<file path="config.mk">
export PLATFORM = ihp-sg13g2
export DESIGN_NAME = mouse_position_tracker
export DESIGN_NICKNAME = d
export VERILOG_FILES = /design/src/rtl/mouse_tracker_pkg.sv /design/src/rtl/mouse_axis_norm.sv /design/src/rtl/mouse_position_tracker.sv
export SDC_FILE = /design/constraint.sdc
export NUM_CORES = 1
export LEC_CHECK = 0
export BUFFER_PORTS_ARGS = -buffer_cell sg13g2_buf_2
export CORE_ASPECT_RATIO = 1.4
export CORE_UTILIZATION = 59
export CTS_CLUSTER_SIZE = 6
export DETAILED_ROUTE_END_ITERATION = 10
export PLACE_DENSITY = 0.82
export SYNTH_ARGS = -nofsm -noshare
export SYNTH_HDL_FRONTEND = slang
export SYNTH_SLANG_ARGS = --single-unit
export TNS_END_PERCENT = 10
</file>
<file path="constraint.sdc">
create_clock -name CLK -period 2.2 [get_ports CLK]
set_input_delay 0.11 -clock CLK [delete_from_list [all_inputs] [get_ports CLK]]
set_output_delay 0.11 -clock CLK [all_outputs]
set_load 0.01 [all_outputs]
</file>
<file path="src/rtl/mouse_tracker_pkg.sv">
// -----------------------------------------------------------------------------
// mouse_tracker_pkg
// Shared definitions for the mouse position tracker:
//   - state_t       : packet-processing FSM states
//   - STAT_*        : bit positions inside the PS/2 status byte (byte0)
//   - sum_width()   : width of the signed per-axis accumulator
//   - scale_delta() : optional delta doubling used when acceleration is built in
// -----------------------------------------------------------------------------
package mouse_tracker_pkg;

  typedef enum logic [1:0] {
    IDLE   = 2'd0,
    ACCUM  = 2'd1,
    NORM   = 2'd2,
    COMMIT = 2'd3
  } state_t;

  localparam int STAT_L     = 0;
  localparam int STAT_R     = 1;
  localparam int STAT_M     = 2;
  localparam int STAT_ONE   = 3;
  localparam int STAT_XSIGN = 4;
  localparam int STAT_YSIGN = 5;
  localparam int STAT_XOVF  = 6;
  localparam int STAT_YOVF  = 7;

  // Position plus a 9-bit PS/2 delta (possibly doubled) needs max(w,9)+2 bits.
  function automatic int sum_width(input int w);
    return ((w > 9) ? w : 9) + 2;
  endfunction

  function automatic int scale_delta(input int d, input int thresh, input bit en);
    if (en && (d > thresh || d < -thresh)) return d * 2;
    return d;
  endfunction

endpackage

</file>
<file path="src/rtl/mouse_axis_norm.sv">
// -----------------------------------------------------------------------------
// mouse_axis_norm
// One axis of the tracker. Loads the raw signed sum, clamps it immediately in
// clamp mode, or walks it back into [0, MAX] one (MAX+1) step per cycle in
// wrap mode.
// Ports:
//   i_clk       clock
//   i_load      load i_sum (clamped when WRAP_MODE == 0)
//   i_step      apply one wrap correction if out of range
//   i_sum       signed sum, SW bits
//   o_pos       low W bits of the accumulator (valid once in range)
//   o_in_range  accumulator currently lies in [0, MAX]
// -----------------------------------------------------------------------------
module mouse_axis_norm #(
  parameter int W         = 8,
  parameter int MAX       = 159,
  parameter int SW        = 11,
  parameter int WRAP_MODE = 0
) (
  input  logic                 i_clk,
  input  logic                 i_load,
  input  logic                 i_step,
  input  logic signed [SW-1:0] i_sum,
  output logic        [W-1:0]  o_pos,
  output logic                 o_in_range
);

  localparam logic signed [SW-1:0] L_MAX  = SW'(MAX);
  localparam logic signed [SW-1:0] L_SPAN = SW'(MAX + 1);

  logic signed [SW-1:0] r_acc;
  logic signed [SW-1:0] w_clamped;

  // NOTE: every variable written here gets a default first, so no path leaves it
  // unassigned and no latch is inferred.
  always_comb begin
    w_clamped = i_sum;
    if (i_sum < 0) w_clamped = '0;
    else if (i_sum > L_MAX) w_clamped = L_MAX;
  end

  assign o_in_range = (r_acc >= 0) && (r_acc <= L_MAX);
  assign o_pos      = r_acc[W-1:0];

  // Clamping at load time keeps clamp mode to a single NORM cycle.
  // NOTE: the accumulator is pure datapath, only read after a load, so it
  // carries no reset.
  // NOTE: sequential state uses non-blocking assignments so all flops sample
  // their inputs from before the edge.
  always_ff @(posedge i_clk) begin
    if (i_load) begin
      r_acc <= (WRAP_MODE != 0) ? i_sum : w_clamped;
    end else if (i_step && !o_in_range) begin
      r_acc <= (r_acc < 0) ? r_acc + L_SPAN : r_acc - L_SPAN;
    end
  end

endmodule

</file>
<file path="src/rtl/mouse_position_tracker.sv">
// -----------------------------------------------------------------------------
// mouse_position_tracker
// Accepts decoded PS/2 packets over valid/ready and maintains bounded X/Y,
// a saturating signed wheel count, button edge pulses and sticky overflow
// flags. FSM: IDLE -> ACCUM -> NORM (1+n cycles) -> COMMIT -> IDLE.
// Build option: define MOUSE_ACCEL_EN to double X/Y deltas whose magnitude
// exceeds ACCEL_THRESH.
// Ports:
//   CLK, RESET (sync, active-low)
//   PKT_VALID/PKT_READY handshake; PKT_STATUS/DX/DY/DZ packet fields
//   CLR_OVF      clear sticky OVF_X/Y/Z (a same-cycle set wins)
//   MOUSE_X/Y/Z  positions, MOUSE_STATUS registered status[3:0]
//   BTN_PRESS/BTN_RELEASE one-cycle L/R/M edge pulses, UPDATE commit pulse
// -----------------------------------------------------------------------------
module mouse_position_tracker
  import mouse_tracker_pkg::*;
#(
  parameter int X_WIDTH      = 8,
  parameter int Y_WIDTH      = 8,
  parameter int Z_WIDTH      = 8,
  parameter int X_MAX        = 159,
  parameter int Y_MAX        = 119,
  parameter int X_INIT       = 80,
  parameter int Y_INIT       = 60,
  parameter int WRAP_MODE    = 0,
  parameter int INVERT_Y     = 1,
  parameter int ACCEL_THRESH = 8
) (
  input  logic                      CLK,
  input  logic                      RESET,
  input  logic                      PKT_VALID,
  output logic                      PKT_READY,
  input  logic [7:0]                PKT_STATUS,
  input  logic [7:0]                PKT_DX,
  input  logic [7:0]                PKT_DY,
  input  logic [7:0]                PKT_DZ,
  input  logic                      CLR_OVF,
  output logic [X_WIDTH-1:0]        MOUSE_X,
  output logic [Y_WIDTH-1:0]        MOUSE_Y,
  output logic signed [Z_WIDTH-1:0] MOUSE_Z,
  output logic [3:0]                MOUSE_STATUS,
  output logic [2:0]                BTN_PRESS,
  output logic [2:0]                BTN_RELEASE,
  output logic                      OVF_X,
  output logic                      OVF_Y,
  output logic                      OVF_Z,
  output logic                      UPDATE
);

`ifdef MOUSE_ACCEL_EN
  localparam bit ACCEL_ON = 1'b1;
`else
  localparam bit ACCEL_ON = 1'b0;
`endif

  localparam int SW_X  = sum_width(X_WIDTH);
  localparam int SW_Y  = sum_width(Y_WIDTH);
  localparam int Z_MAX = (1 << (Z_WIDTH - 1)) - 1;
  localparam int Z_MIN = -(1 << (Z_WIDTH - 1));

  state_t r_state, w_next;
  logic   w_load, w_step, w_commit, w_accept;

  logic [7:0] r_cap_status, r_cap_dx, r_cap_dy, r_cap_dz;

  logic [X_WIDTH-1:0]        r_x;
  logic [Y_WIDTH-1:0]        r_y;
  logic signed [Z_WIDTH-1:0] r_z;
  logic [3:0]                r_status;
  logic [2:0]                r_press, r_release;
  logic                      r_ovf_x, r_ovf_y, r_ovf_z, r_update;

  int                        w_dx, w_dy, w_z_sum;
  logic signed [SW_X-1:0]    w_sum_x;
  logic signed [SW_Y-1:0]    w_sum_y;
  logic [X_WIDTH-1:0]        w_pos_x;
  logic [Y_WIDTH-1:0]        w_pos_y;
  logic                      w_x_in_range, w_y_in_range;
  logic signed [Z_WIDTH-1:0] w_z_next;
  logic                      w_z_sat;

  // ---------------------------------------------------------------- FSM
  always_ff @(posedge CLK) begin
    if (!RESET) r_state <= IDLE;
    else        r_state <= w_next;
  end

  always_comb begin
    w_next    = r_state;
    PKT_READY = 1'b0;
    w_load    = 1'b0;
    w_step    = 1'b0;
    w_commit  = 1'b0;
    unique case (r_state)
      IDLE: begin
        PKT_READY = 1'b1;
        if (PKT_VALID) w_next = ACCUM;
      end
      ACCUM: begin
        w_load = 1'b1;
        w_next = NORM;
      end
      NORM: begin
        w_step = 1'b1;
        if (w_x_in_range && w_y_in_range) w_next = COMMIT;
      end
      COMMIT: begin
        w_commit = 1'b1;
        w_next   = IDLE;
      end
    endcase
  end

  assign w_accept = PKT_READY & PKT_VALID;

  always_ff @(posedge CLK) begin
    if (w_accept) begin
      r_cap_status <= PKT_STATUS;
      r_cap_dx     <= PKT_DX;
      r_cap_dy     <= PKT_DY;
      r_cap_dz     <= PKT_DZ;
    end
  end

  // ---------------------------------------------------------------- datapath
  always_comb begin
    w_dx = 0;
    w_dy = 0;
    if (!r_cap_status[STAT_XOVF])
      w_dx = int'($signed({r_cap_status[STAT_XSIGN], r_cap_dx}));
    if (!r_cap_status[STAT_YOVF])
      w_dy = int'($signed({r_cap_status[STAT_YSIGN], r_cap_dy}));
    if (INVERT_Y != 0) w_dy = -w_dy;
    w_dx    = scale_delta(w_dx, ACCEL_THRESH, ACCEL_ON);
    w_dy    = scale_delta(w_dy, ACCEL_THRESH, ACCEL_ON);
    w_sum_x = SW_X'(int'(r_x) + w_dx);
    w_sum_y = SW_Y'(int'(r_y) + w_dy);

    w_z_sum  = int'(r_z) + int'($signed(r_cap_dz));
    w_z_next = Z_WIDTH'(w_z_sum);
    w_z_sat  = 1'b0;
    if (w_z_sum > Z_MAX) begin
      w_z_next = Z_WIDTH'(Z_MAX);
      w_z_sat  = 1'b1;
    end else if (w_z_sum < Z_MIN) begin
      w_z_next = Z_WIDTH'(Z_MIN);
      w_z_sat  = 1'b1;
    end
  end

  mouse_axis_norm #(
    .W(X_WIDTH), .MAX(X_MAX), .SW(SW_X), .WRAP_MODE(WRAP_MODE)
  ) u_norm_x (
    .i_clk(CLK), .i_load(w_load), .i_step(w_step), .i_sum(w_sum_x),
    .o_pos(w_pos_x), .o_in_range(w_x_in_range)
  );

  mouse_axis_norm #(
    .W(Y_WIDTH), .MAX(Y_MAX), .SW(SW_Y), .WRAP_MODE(WRAP_MODE)
  ) u_norm_y (
    .i_clk(CLK), .i_load(w_load), .i_step(w_step), .i_sum(w_sum_y),
    .o_pos(w_pos_y), .o_in_range(w_y_in_range)
  );

  // ---------------------------------------------------------------- outputs
  always_ff @(posedge CLK) begin
    if (!RESET) begin
      r_x       <= X_WIDTH'(X_INIT);
      r_y       <= Y_WIDTH'(Y_INIT);
      r_z       <= '0;
      r_status  <= 4'b1000;
      r_press   <= '0;
      r_release <= '0;
      r_update  <= 1'b0;
      r_ovf_x   <= 1'b0;
      r_ovf_y   <= 1'b0;
      r_ovf_z   <= 1'b0;
    end else begin
      r_update  <= w_commit;
      r_press   <= '0;
      r_release <= '0;
      // Clear first, then OR in the set term so a same-cycle event wins.
      r_ovf_x <= (r_ovf_x & ~CLR_OVF) | (w_commit & r_cap_status[STAT_XOVF]);
      r_ovf_y <= (r_ovf_y & ~CLR_OVF) | (w_commit & r_cap_status[STAT_YOVF]);
      r_ovf_z <= (r_ovf_z & ~CLR_OVF) | (w_commit & w_z_sat);
      if (w_commit) begin
        r_x       <= w_pos_x;
        r_y       <= w_pos_y;
        r_z       <= w_z_next;
        r_status  <= r_cap_status[STAT_ONE:STAT_L];
        r_press   <= r_cap_status[STAT_M:STAT_L] & ~r_status[STAT_M:STAT_L];
        r_release <= ~r_cap_status[STAT_M:STAT_L] & r_status[STAT_M:STAT_L];
      end
    end
  end

  assign MOUSE_X      = r_x;
  assign MOUSE_Y      = r_y;
  assign MOUSE_Z      = r_z;
  assign MOUSE_STATUS = r_status;
  assign BTN_PRESS    = r_press;
  assign BTN_RELEASE  = r_release;
  assign OVF_X        = r_ovf_x;
  assign OVF_Y        = r_ovf_y;
  assign OVF_Z        = r_ovf_z;
  assign UPDATE       = r_update;

endmodule

</file>
<file path="ihp-sg13g2_excerpts/config.mk">
# Excerpt of ihp-sg13g2/config.mk
# The design's config.mk overrides what is set with ?=.
export DONT_USE_CELLS += \
sg13g2_lgcp_1 \
sg13g2_sighold \
sg13g2_slgcp_1 \
sg13g2_dfrbp_2
export IO_PLACER_V ?= Metal2
export IO_PLACER_H ?= Metal3
export MIN_ROUTING_LAYER    ?= Metal2
export MAX_ROUTING_LAYER    ?= Metal5
</file>
<file path="ihp-sg13g2_excerpts/tech.lef">
# Excerpt of ihp-sg13g2/lef/sg13g2_tech.lef
LAYER Metal2
  TYPE ROUTING ;
  DIRECTION VERTICAL ;
  PITCH 0.48 ;
  WIDTH 0.20 ;
END Metal2
LAYER Metal3
  TYPE ROUTING ;
  DIRECTION HORIZONTAL ;
  PITCH 0.42 ;
  WIDTH 0.20 ;
END Metal3
LAYER Metal4
  TYPE ROUTING ;
  DIRECTION VERTICAL ;
  PITCH 0.48 ;
  WIDTH 0.20 ;
END Metal4
LAYER Metal5
  TYPE ROUTING ;
  DIRECTION HORIZONTAL ;
  PITCH 0.42 ;
  WIDTH 0.20 ;
END Metal5
# Excerpt of ihp-sg13g2/lef/sg13g2_stdcell.lef
SITE CoreSite
  CLASS CORE ;
  SIZE 0.48 BY 3.78 ;
END CoreSite
</file>
<file path="ihp-sg13g2_excerpts/setRC.tcl">
# Excerpt of ihp-sg13g2/setRC.tcl
# kohm/um and pF/um, for estimates until the routed wires are extracted.
set_layer_rc -layer Metal2 -resistance 2.53519E-03 -capacitance 1.69121E-04
set_layer_rc -layer Metal3 -resistance 1.54329E-03 -capacitance 1.82832E-04
set_layer_rc -layer Metal4 -resistance 6.31424E-04 -capacitance 1.66454E-04
set_layer_rc -layer Metal5 -resistance 6.84051E-04 -capacitance 8.57431E-05
set_wire_rc -signal -resistance 2.07259E-03 -capacitance 1.73072E-04
set_wire_rc -clock -resistance 2.48603E-03 -capacitance 1.44812E-04
</file>
<file path="ihp-sg13g2_excerpts/cells.lib">
/* An excerpt, not the whole library; the values are those that the flow read. It holds, for a
   selection of cell families, the type with the most instances after synthesis of the first run.
   Some cells of the worst setup path after layout of the first run are included. Some of that
   path's arcs have their delay table, in full. The other tables are samples, cut to their first
   index points. Other cells, attributes and tables are omitted. */
/* ihp-sg13g2/lib/sg13g2_stdcell_typ_1p20V_25C.lib */
library (sg13g2_stdcell_typ_1p20V_25C) {
  delay_model : table_lookup;
  capacitive_load_unit (1,pf);
  leakage_power_unit : "1pW";
  time_unit : "1ns";
  voltage_unit : "1V";
  nom_temperature : 25;
  nom_voltage : 1.2;
  operating_conditions (sg13g2_stdcell_typ_1p20V_25C) {
    process : 1;
    temperature : 25;
    voltage : 1.2;
  }
  power_lut_template (POWER_7x7ds1) {
    variable_1 : input_transition_time;
    variable_2 : total_output_net_capacitance;
  }
  lu_table_template (TIMING_DELAY_7x7ds1) {
    variable_1 : input_net_transition;
    variable_2 : total_output_net_capacitance;
  }
  power_lut_template (passive_POWER_7x1ds1) {
    variable_1 : input_transition_time;
  }
  cell (sg13g2_buf_1) {
    area : 7.2576;
    cell_leakage_power : 110.317;
    pin (X) {
      direction : "output";
      function : "A";
    }
    pin (A) {
      direction : "input";
      capacitance : 0.00226339;
    }
  }
  cell (sg13g2_dfrbpq_1) {
    area : 48.9888;
    cell_leakage_power : 510.516;
    pin (Q) {
      direction : "output";
      function : "IQ";
      timing () {
        related_pin : "CLK";
        timing_sense : non_unate;
        timing_type : rising_edge;
        cell_fall (TIMING_DELAY_7x7ds1) {
          index_1 ("0.0186, 0.0966, 0.174, 0.3294, 0.6408, 1.263, 2.5074");
          index_2 ("0.001, 0.0234, 0.039, 0.0648, 0.108, 0.18, 0.3");
          values ( \
            "0.154285, 0.209118, 0.243731, 0.300859, 0.396453, 0.555453, 0.820278", \
            "0.191894, 0.246853, 0.281603, 0.338701, 0.434144, 0.593605, 0.857955", \
            "0.217177, 0.272107, 0.306819, 0.363899, 0.459339, 0.618299, 0.883161", \
            "0.253708, 0.308658, 0.343414, 0.400468, 0.495945, 0.654813, 0.919667", \
            "0.304544, 0.359502, 0.394272, 0.451322, 0.546755, 0.705678, 0.97054", \
            "0.373717, 0.428682, 0.463415, 0.520528, 0.615938, 0.774976, 1.03977", \
            "0.460282, 0.51517, 0.549932, 0.607023, 0.702482, 0.861511, 1.12629" \
          );
        }
      }
    }
    pin (CLK) {
      direction : "input";
      capacitance : 0.00276968;
      internal_power () {
        rise_power (passive_POWER_7x1ds1) {
          index_1 ("0.0186, 0.0966");
          values ( \
            "0.0110468, 0.0106605" \
          );
        }
      }
    }
    pin (D) {
      direction : "input";
      capacitance : 0.00141962;
    }
    pin (RESET_B) {
      direction : "input";
      capacitance : 0.00508666;
    }
    ff (IQ,IQN) {
      clear : "RESET_B'";
      clocked_on : "CLK";
      next_state : "D";
    }
  }
  cell (sg13g2_nand2_1) {
    area : 7.2576;
    cell_leakage_power : 81.2456;
    pin (Y) {
      direction : "output";
      function : "!(A*B)";
      internal_power () {
        related_pin : "B";
        rise_power (POWER_7x7ds1) {
          index_1 ("0.0186, 0.0966, 0.174");
          index_2 ("0.001, 0.0234, 0.039");
          values ( \
            "0.00191815, 0.00206323, 0.00203896", \
            "0.00176814, 0.00192937, 0.00193448", \
            "0.00188254, 0.00186873, 0.00190522" \
          );
        }
      }
    }
    pin (A) {
      direction : "input";
      capacitance : 0.00288593;
    }
    pin (B) {
      direction : "input";
      capacitance : 0.00297812;
    }
  }
  cell (sg13g2_o21ai_1) {
    area : 9.072;
    cell_leakage_power : 126.64;
    pin (Y) {
      direction : "output";
      function : "!((A1+A2)*B1)";
    }
    pin (A1) {
      direction : "input";
      capacitance : 0.00337155;
    }
    pin (A2) {
      direction : "input";
      capacitance : 0.0033406;
    }
    pin (B1) {
      direction : "input";
      capacitance : 0.00320963;
    }
  }
  cell (sg13g2_or4_1) {
    area : 14.5152;
    pin (X) {
      direction : "output";
      function : "(A+B+C+D)";
      timing () {
        related_pin : "B";
        timing_sense : positive_unate;
        timing_type : combinational;
        cell_rise (TIMING_DELAY_7x7ds1) {
          index_1 ("0.0186, 0.0966, 0.174, 0.3294, 0.6408, 1.263, 2.5074");
          index_2 ("0.001, 0.0234, 0.039, 0.0648, 0.108, 0.18, 0.3");
          values ( \
            "0.0667696, 0.135036, 0.178975, 0.250824, 0.370919, 0.570563, 0.903066", \
            "0.108124, 0.176745, 0.220636, 0.292586, 0.412757, 0.612289, 0.944758", \
            "0.13646, 0.206272, 0.250108, 0.322138, 0.442327, 0.642044, 0.974451", \
            "0.177688, 0.250115, 0.293567, 0.365563, 0.485663, 0.685311, 1.01757", \
            "0.236231, 0.315369, 0.358799, 0.430532, 0.550011, 0.749294, 1.08165", \
            "0.313037, 0.406215, 0.44978, 0.520669, 0.639086, 0.838066, 1.16969", \
            "0.408486, 0.523287, 0.570751, 0.64175, 0.761593, 0.959694, 1.29159" \
          );
        }
      }
    }
    pin (A) {
      direction : "input";
      capacitance : 0.00258785;
    }
    pin (B) {
      direction : "input";
      capacitance : 0.00249715;
    }
    pin (C) {
      direction : "input";
      capacitance : 0.00246439;
    }
    pin (D) {
      direction : "input";
      capacitance : 0.00238229;
    }
  }
}
</file>
Cells and area after synthesis of the first run, for the excerpt's cell types
Cells by type: dfrbpq_1 (number 94, area of all instances 4604.9 um^2); nand2_1 (number 93, area of all instances 675.0 um^2); o21ai_1 (number 61, area of all instances 553.4 um^2); buf_1 (number 55, area of all instances 399.2 um^2); or4_1 (number 3, area of all instances 43.5 um^2); types not in the excerpt (28) (number 428, area of all instances 4556.9 um^2); all cells (number 734, area of all instances 10833.0 um^2).

Cell delays on the worst setup path of the routed design of the first run
With extracted wires. A load is pins plus wire; the timer also models wire resistance, so a delay can differ from the table's value at that load.

Kind: register to register. Clock arrival at the launching flip-flop: 0.2960 ns.

Arc by arc: dfrbpq_1 (arc CLK->Q, edges rise->fall, wire delay to the input 0.0000 ns, input transition 0.0278 ns, output load 0.0174 pF, cell delay 0.1988 ns); nand2b_2 (arc A_N->Y, edges fall->fall, wire delay to the input 0.0002 ns, input transition 0.0612 ns, output load 0.0094 pF, cell delay 0.1242 ns); a221oi_1 (arc B2->Y, edges fall->rise, wire delay to the input 0.0000 ns, input transition 0.0552 ns, output load 0.0213 pF, cell delay 0.3020 ns); or4_1 (arc B->X, edges rise->rise, wire delay to the input 0.0005 ns, input transition 0.3201 ns, output load 0.0045 pF, cell delay 0.1864 ns); nand4_1 (arc C->Y, edges rise->fall, wire delay to the input 0.0001 ns, input transition 0.0388 ns, output load 0.0090 pF, cell delay 0.1501 ns); o21ai_1 (arc A1->Y, edges fall->rise, wire delay to the input 0.0001 ns, input transition 0.1368 ns, output load 0.0119 pF, cell delay 0.1851 ns); nand3_1 (arc A->Y, edges rise->fall, wire delay to the input 0.0001 ns, input transition 0.1532 ns, output load 0.0162 pF, cell delay 0.1910 ns); a22oi_1 (arc B2->Y, edges fall->rise, wire delay to the input 0.0001 ns, input transition 0.1687 ns, output load 0.0048 pF, cell delay 0.1196 ns); nand4_1 (arc D->Y, edges rise->fall, wire delay to the input 0.0001 ns, input transition 0.0941 ns, output load 0.0033 pF, cell delay 0.1268 ns); buf_1 (arc A->X, edges fall->fall, wire delay to the input 0.0000 ns, input transition 0.0791 ns, output load 0.0301 pF, cell delay 0.1492 ns); a21o_1 (arc A2->X, edges fall->fall, wire delay to the input 0.0002 ns, input transition 0.0992 ns, output load 0.0049 pF, cell delay 0.1438 ns); a22oi_1 (arc B2->Y, edges fall->rise, wire delay to the input 0.0000 ns, input transition 0.0352 ns, output load 0.0021 pF, cell delay 0.0612 ns).

Arrival: 2.2357 ns. Data required time: 2.3657 ns. Setup slack: 0.1301 ns.

==> impl_metrics.py, run 1 <==
metrics = {
    "route": {
        "drt_iter0_drc": 337,
        "wire_per_inst_um": 23.1,
        "finalWirelength_mm": 21.2,
        "via_per_inst": 6.15,
        "route.antenna.remaining_nets": 0,
        "vias": 5643,
        "drt_pre_antenna_iters": 5,
        "drcViolationCount": 0,
    },
    "worst_setup_path": {
        "critPathCaptureType": "flop",
        "critPathMaxStageDelay_ns": 0.30,
        "required_ns": 2.37,
        "worst_path_dominant_cell_family": "compound AO/OA/AOI/OAI gates",
        "cp-start-kind": "flop",
        "crit_arrival_ns": 2.24,
        "rrSetupSlack_ns": 0.13,
        "crit_buf_inv": 1,
        "crit_chain": "nand2b_2 -> a221oi_1 -> or4_1 -> nand4_1 -> o21ai_1 -> nand3_1 -> a22oi_1 -> nand4_1 -> buf_1 -> a21o_1 -> a22oi_1",
        "crit_type": "reg2reg",
        "crit_path_max_fanout": 6,
        "crit_path_top_delay_cell": "a221oi_1",
    },
    "grt": {
        "grt_pass1_vias": 5367,
        "grt_max_degree": 17,
        "grt.overflow.total": 0,
        "grt.total_usage": 0.0998,
        "grt_pass1_wl_mm": 34.3,
        "antenna_found_initial": 0,
    },
    "placed_design": {
        "gp_congestion": 0.519,
        "dp_slack_ns": 0.174,
        "dp_hpwl_mm": 16.3,
        "port_buffers": 74,
    },
    "clocking": {
        "cts_buffers": 17,
        "cts_sinks": 94,
        "clkLatencyLatePin_ns": 0.30,
        "cts_max_level": 4,
        "cts_root_buffer": "buf_8",
        "cts_tree": "done",
        "clkTransAtPathRegs_ns": 0.03,
        "clock_path_buffers": 2,
        "ctsResizeCount": 0,
    },
    "synthesis": {
        "synth_top_cell_area_share": 0.425,
        "synthTopCellsByArea": "dfrbpq_1, nand2_1, mux2_1",
        "ys.flop_type": "dfrbpq_1",
        "ys_ff_latch": 94,
        "synth_area_leader_cell": "dfrbpq_1",
        "ys_seq_area_frac": 0.425,
        "netlist_instances": 734,
        "syn_avg_cell_area_sq_um": 14.8,
        "yosysWarnings": 1,
        "synth_cell_type_count": 33,
        "syn_area_sq_um": 10800,
    },
    "sta": {
        "period_share": 0.941,
        "drv_fanout": 1,
        "hold_violations": 0,
        "timing.final.ws_setup_ns": 0.130,
        "slew_violations": 0,
        "rsz0062_at_grt": "true",
        "min_period_ns": 2.07,
        "skew_ns": 0.00579,
        "fmax_ghz": 0.483,
        "tns_ns": 0,
        "setup_viol_count_final": 0,
        "slew_headroom": 0.821,
        "finalHoldWorstSlack_ns": 0.0155,
        "worst_pin_slew_ns": 0.448,
    },
    "floorplanning": {
        "die_area_sq_um": 29200,
        "die_width_um": 150,
        "fp.dieH_um": 195,
        "core_area_sq_um": 18100,
        "num_rows": 42,
        "start_util": 0.597,
        "ios": 75,
        "nWellTaps": 0,
    },
    "finish": {
        "fin_util": 0.722,
        "layout.nets": 954,
        "multi_input_area_sq_um": 5500,
        "drive_gt1_frac": 0.103,
        "nFillCells": 821,
        "regArea_sq_um": 4600,
        "syn_to_final_growth_pct": 20.9,
        "diodes": 0,
        "final_cell_mix": "dfrbpq_1, tiehi, nand2_1",
    },
    "run": {
        "max_cap_violations": 0,
    },
    "outcome": {
        "status": "complete, but fails checks",
        "violations": "max-fanout violations",
    },
    "hold_path": {
        "hp-class": "in2reg",
    },
    "power_and_ir_drop": {
        "peakVddDrop_mv": 13.1,
        "p_per_area_nw_per_um2": 462,
        "leakage_nw": 402,
    },
}
-- logic make-up (layout without fill, tap and decap cells) --
family	after synthesis	count (layout)	synth area share
simple gates	300	300	0.241
xor+xnor	44	44	0.0590
compound gates	162	162	0.149
mux	35	35	0.0586
flops	94	94	0.425
buf+inv	98	189	0.0662
other cells	1	94	0.000670
-- final timing paths --
kind | startpoint | end | cells after the start
min reg2reg | u_norm_y.r_acc[1] | MOUSE_Y[1] | 2
max | r_cap_dy[1] | u_norm_y.r_acc[5] | 11
min | PKT_STATUS[4] | r_cap_status[4] | 2
max reg2reg | r_cap_dy[1] | u_norm_y.r_acc[5] | 11
-- registers in the layout (all words and copies together) (netlist names), 2 cells and up --
register,count
r_cap_dx,8
u_norm_y.r_acc,11
MOUSE_STATUS,4
r_state,2
MOUSE_Z,8
BTN_PRESS,3
MOUSE_Y,8
r_cap_status,8
BTN_RELEASE,3
r_cap_dy,8
u_norm_x.r_acc,11
MOUSE_X,8
r_cap_dz,8
-- synthesized netlist by cell type, drive strengths merged (18+ instances only) --
| master | n |
|---|---|
| buf | 68 |
| nor2 | 55 |
| nand4 | 20 |
| xnor2 | 31 |
| nor2b | 18 |
| dfrbpq | 94 |
| nand3 | 24 |
| nand2b | 19 |
| a21oi | 54 |
| o21ai | 61 |
| mux2 | 35 |
| a22oi | 22 |
| inv | 30 |
| nand2 | 94 |
-- power by group --
| part | internal (mW) | total [mW] | switching (mW) |
|---|---|---|---|
| sequential | 2.74 | 2.98 | 0.242 |
| clock | 1.09 | 1.60 | 0.510 |
| combinational | 0.674 | 1.48 | 0.804 |
| total | 4.50 | 6.06 | 1.56 |
-- timing repair --
item / in CTS / in global routing
endpoints found under the setup margin: 0 / 7
hold buffers: 20 / 5
setup buffers: 0 / 2
endpoints found under the hold margin: 20 / 5
-- per-stage QoR --
| step | instance area [sq um] | std cells | power [mW] |
|---|---|---|---|
| floorplan | 11500 | 827 | 4.11 |
| global placement | 11900 | 872 | 4.32 |
| detailed placement | 11900 | 872 | 4.40 |
| CTS | 13000 | 911 | 6.04 |
| global route | 13100 | 918 | 6.33 |
| finish | 13100 | 918 | 6.06 |
-- per-layer routing --
metal / vias to the layer above / global-route usage / wire [um]
Metal5: - / 0 / 3
Metal4: 2 / 0.00287 / 1100
Metal3: 245 / 0.136 / 8040
Metal2: 2549 / 0.273 / 12000
Metal1: 2847 / - / -
-- cell type report --
type,instances,area share
repair buffers,140,0.105
inverters,30,0.0125
tie cells,94,0.0521
clock inverters,2,0.000831
multi-input cells,541,0.420
clock buffers,17,0.0572
flip-flops and latches,94,0.352
Power figures use the tool's default switching activity.
==> run 2, diff against run 1 <==
Settings changed: CORE_UTILIZATION 59 to 60, CTS_BUF_LIST set to sg13g2_buf_4, PLACE_DENSITY 0.82 to 0.83.
==> impl_metrics.py, run 2 (synthesis results as in run 1) <==
metrics = {
    "worst_setup_path": {
        "crit_path_max_fanout": 6,
        "required_ns": 2.37,
        "cp-start-kind": "flop",
        "crit_type": "reg2reg",
        "crit_arrival_ns": 2.31,
        "critPathCaptureType": "flop",
    },
    "floorplanning": {
        "ios": 75,
        "start_util": 0.617,
        "core_area_sq_um": 17600,
        "fp.dieH_um": 194,
        "die_width_um": 149,
        "die_area_sq_um": 28800,
        "num_rows": 41,
        "nWellTaps": 0,
    },
    "finish": {
        "diodes": 0,
        "reg.largest.list": "u_norm_x.r_acc x11, u_norm_y.r_acc x11",
        "syn_to_final_growth_pct": 17.6,
        "drive_gt1_frac": 0.102,
        "final_cell_mix": "dfrbpq_1, tiehi, nand2_1",
        "fin_area_sq_um": 12700,
        "layout.nets": 964,
    },
    "power_and_ir_drop": {
        "switching_share": 0.276,
        "peakVddDrop_mv": 8.29,
        "p_int_mw": 3.70,
        "leakage_nw": 368,
        "p_per_area_nw_per_um2": 401,
        "seq_power_share": 0.580,
        "power_frac_clock": 0.129,
        "p_comb_frac": 0.292,
        "switchingPower_mw": 1.41,
    },
    "sta": {
        "skew_ns": 0.00781,
        "hold_violations": 0,
        "drv_fanout": 1,
        "worst_pin_slew_ns": 0.426,
        "slew_headroom": 0.830,
        "rsz0062_at_grt": "true",
        "slew_violations": 0,
        "tns_ns": 0,
        "min_period_ns": 2.14,
        "setup_viol_count_final": 0,
        "period_share": 0.975,
        "fmax_ghz": 0.466,
    },
    "route": {
        "finalWirelength_mm": 21.0,
        "via_per_inst": 5.94,
        "vias": 5516,
        "wire_per_inst_um": 22.6,
        "drcViolationCount": 0,
        "route.antenna.remaining_nets": 0,
        "drt_iter0_drc": 303,
        "drt_pre_antenna_iters": 4,
    },
    "clocking": {
        "cts_sinks": 94,
        "clkLatencyLatePin_ns": 0.30,
        "cts_buffers": 17,
        "ctsResizeCount": 0,
        "clkTransAtPathRegs_ns": 0.05,
        "cts_max_level": 4,
        "clock_path_buffers": 2,
        "cts_tree": "done",
        "cts_root_buffer": "buf_4",
    },
    "grt": {
        "grt.total_usage": 0.100,
        "grt_pass1_wl_mm": 33.3,
        "grt.overflow.total": 0,
        "grt_pass1_vias": 5242,
        "antenna_found_initial": 0,
        "grt_max_degree": 17,
    },
    "outcome": {
        "status": "complete, but fails checks",
        "violations": "max-fanout violations",
    },
    "hold_path": {
        "hp-class": "in2reg",
    },
    "placed_design": {
        "gp_congestion": 0.536,
        "dp_hpwl_mm": 16.1,
        "port_buffers": 74,
        "placed_cell_area_sq_um": 11900,
    },
    "run": {
        "max_cap_violations": 0,
    },
}
==> run 2: cell types whose count changed in the layout (fill, tap and decap cells not counted), sizes merged <==
cell | before | now
buf | 132 | 134
dlygate4sd3 | 25 | 33
==> run 2: power groups by stage <==
stage          combinational [mW]  sequential [mW]  clock [mW]
2_1_floorplan                1.26             2.85           0
3_3_place_gp                 1.35             2.97           0
3_5_place_dp                 1.41             2.99           0
4_1_cts                      1.45             2.96       0.670
5_1_grt                      1.66             3.00       0.735
6_report                     1.49             2.96       0.657
==> run 2: critical path: stages (launching register included) <==
cell and delay (ns):
dfrbpq_1 0.21, nand2b_2 0.12, a221oi_1 0.33, or4_1 0.20, nand4_1 0.14, o21ai_1 0.22
nand3_1 0.22, a22oi_1 0.14, nand4_1 0.12, buf_4 0.12, a21o_1 0.11, a22oi_1 0.08
==> run 2: layout make-up <==
cell class | instances | area [sq um]
timing repair buffer | 150 | 1530
inverter | 30 | 163
clock buffer | 17 | 247
multi-input combinational | 541 | 5500
sequential | 94 | 4600
tie | 94 | 682
fill | 842 | 4810
clock inverter | 2 | 10.9
==> run 2: path summary, 6_finish.rpt <==
check,cells past startpoint,end,slack (ns),from
worst min register to register,1,BTN_PRESS[0],0.30,MOUSE_STATUS[0]
worst min-delay path,4,OVF_Z,0.06,CLR_OVF
worst max-delay path,11,u_norm_y.r_acc[4],0.06,r_cap_dy[1]
worst max register to register,11,u_norm_y.r_acc[4],0.06,r_cap_dy[1]
==> run 2: metal layers <==
metal,wire (um),up-vias,track usage,part of all wire
Metal1,-,2866,-,-
Metal2,11800,2404,0.283,0.56
Metal3,7930,246,0.133,0.38
Metal4,1250,0,0.00336,0.060
Metal5,0,-,0,0
==> run 2: what timing repair did <==
action,CTS,global route
hold buffers,23,10
endpoints found under the hold margin,23,10
setup endpoints to repair,0,7
setup buffers,0,1
==> run 2: stage by stage <==
stage          setup WS (ns)  utilization  power, mW  hold WS [ns]  std cells
2_1_floorplan          0.506            -       4.11         0.241        827
3_3_place_gp           0.125        0.680       4.32         0.273        875
3_5_place_dp          0.0360        0.680       4.41         0.278        875
4_1_cts              0.00187        0.716       5.08       0.00140        917
5_1_grt              -0.0858        0.726       5.39        0.0381        928
6_report              0.0558        0.726       5.11        0.0555        928
==> run 3, diff against run 2 <==
Settings changed: PLACE_DENSITY 0.83 to 0.84, SYNTH_HIERARCHICAL set to 1.
==> impl_metrics.py, run 3 <==
metrics = {
    "outcome": {
        "status": "complete, but fails checks",
        "violations": "max-fanout violations",
    },
    "sta": {
        "slew_violations": 0,
        "slew_headroom": 0.869,
        "timing.final.ws_setup_ns": 0.221,
        "fmax_ghz": 0.505,
        "rsz0062_at_grt": "false",
        "min_period_ns": 1.98,
        "period_share": 0.900,
        "hold_violations": 0,
        "worst_pin_slew_ns": 0.328,
        "skew_ns": 0.00589,
        "setup_viol_count_final": 0,
        "tns_ns": 0,
        "drv_fanout": 1,
        "finalHoldWorstSlack_ns": 0.0211,
    },
    "route": {
        "wl_metal3_mm": 6.91,
        "finalWirelength_mm": 18.0,
        "wire_per_inst_um": 21.5,
        "via_per_inst": 5.77,
        "wl_metal2_mm": 10.3,
        "vias": 4809,
        "wl_metal4_um": 792,
        "drcViolationCount": 0,
        "drt_iter0_drc": 331,
        "drt_pre_antenna_iters": 5,
        "route.antenna.remaining_nets": 0,
    },
    "synthesis": {
        "yosysWarnings": 5,
        "synthTopCellsByArea": "dfrbpq_1, mux2_1, nand2_1",
        "netlist_instances": 637,
        "synth_top_cell_area_share": 0.454,
        "ys.flop_type": "dfrbpq_1",
        "ys_seq_area_frac": 0.454,
        "syn_area_sq_um": 10100,
        "synth_area_leader_cell": "dfrbpq_1",
        "syn_avg_cell_area_sq_um": 15.9,
        "synth_common_cells": "dfrbpq_1, nand2_1, a21oi_1, nor2_1, mux2_1",
        "ys_ff_latch": 94,
        "synth.most_common_cell": "dfrbpq_1",
        "synth_cell_type_count": 40,
    },
    "clocking": {
        "clock_path_buffers": 2,
        "cts_max_level": 4,
        "cts_buffers": 17,
        "cts_root_buffer": "buf_4",
        "cts_sinks": 94,
        "cts_tree": "done",
        "clkLatencyLatePin_ns": 0.29,
        "clkTransAtPathRegs_ns": 0.05,
        "cts_setup_buffers": 0,
    },
    "finish": {
        "nFillCells": 783,
        "fin_util": 0.720,
        "fin_area_sq_um": 11900,
        "drive_gt1_frac": 0.122,
        "syn_to_final_growth_pct": 17.4,
        "layout.nets": 870,
        "reg.largest.list": "u_norm_x/r_acc x11, u_norm_y/r_acc x11",
        "layoutNonFillerInstCount": 834,
        "diodes": 0,
        "final_cell_mix": "dfrbpq_1, tiehi, buf_2",
    },
    "grt": {
        "grt_pass1_wl_mm": 28.8,
        "grt_pass1_vias": 4520,
        "grt.overflow.total": 0,
        "grt.total_usage": 0.0902,
        "antenna_found_initial": 0,
        "grt_max_degree": 17,
    },
    "power_and_ir_drop": {
        "peakVddDrop_mv": 3.99,
        "power.total_mw": 4.58,
        "leakage_nw": 357,
        "p_per_area_nw_per_um2": 385,
    },
    "floorplanning": {
        "nWellTaps": 0,
        "die_width_um": 145,
        "fp.dieH_um": 189,
        "die_area_sq_um": 27400,
        "core_area_sq_um": 16500,
        "start_util": 0.613,
        "ios": 75,
        "num_rows": 40,
    },
    "placed_design": {
        "placed_cell_area_sq_um": 11100,
        "gp_congestion": 0.507,
        "dp.cells": 784,
        "dp_hpwl_mm": 13.9,
        "dp_slack_ns": 0.192,
        "port_buffers": 74,
    },
    "worst_setup_path": {
        "rrSetupSlack_ns": 0.22,
        "crit_path_max_fanout": 4,
        "cp-start-kind": "flop",
        "crit_arrival_ns": 2.15,
        "critPathCaptureType": "flop",
        "required_ns": 2.37,
        "crit_type": "reg2reg",
    },
    "hold_path": {
        "hp-class": "in2reg",
    },
    "run": {
        "max_cap_violations": 0,
    },
}
-- run 3: repair_timing --
action	in CTS	in global routing
hold endpoints to repair	23	8
setup endpoints to repair	0	4
hold buffers	23	8
gates resized for setup	0	1
-- run 3: kinds of logic after synthesis --
family                    Yosys count  synth area share
and+or+nand+nor                   256             0.223
AOI/OAI and AO/OA                 111             0.109
DFF                                94             0.454
buffers and inverters              90            0.0780
muxes                              42            0.0753
xor gates and xnor gates           41            0.0587
other                               3           0.00215
-- run 3: report_power, final --
| group | total, mW | switching [mW] | internal, mW |
|---|---|---|---|
| registers | 2.86 | 0.201 | 2.66 |
| clock network | 0.641 | 0.356 | 0.285 |
| logic | 1.08 | 0.546 | 0.532 |
-- run 3: final timing paths --
kind | from | to | depth (start not counted)
setup / recovery | MOUSE_Y[0] | u_norm_y/r_acc[1] | 11
hold / removal | RESET | MOUSE_X[4] | 2
hold reg to reg | MOUSE_STATUS[0] | BTN_PRESS[0] | 1
setup reg to reg | MOUSE_Y[0] | u_norm_y/r_acc[1] | 11
-- run 3: critical path, cell delays in order (launching register included) --
cell,delay [ns]
dfrbpq_1,0.22
nand2b_1,0.11
a21oi_1,0.16
a22oi_1,0.13
nand3_1,0.14
a21oi_1,0.20
o21ai_1,0.12
o21ai_1,0.13
o21ai_1,0.15
nor4_2,0.25
a21oi_1,0.12
mux2_1,0.13
-- run 3: area by class of cell --
| cell class | instances | area [sq um] | area share |
|---|---|---|---|
| clock inverter | 2 | 10.9 | 0.000914 |
| clock buffer | 17 | 247 | 0.0207 |
| timing repair buffer | 138 | 1420 | 0.119 |
| multi-input combinational | 450 | 4730 | 0.398 |
| inverter | 39 | 212 | 0.0178 |
| tie | 94 | 682 | 0.0573 |
| sequential | 94 | 4600 | 0.387 |
-- run 3: per-layer routing --
metal	GRT usage	part of all wire
Metal4	0.000839	0.044
Metal3	0.117	0.38
Metal2	0.261	0.57
Metal5	0	0
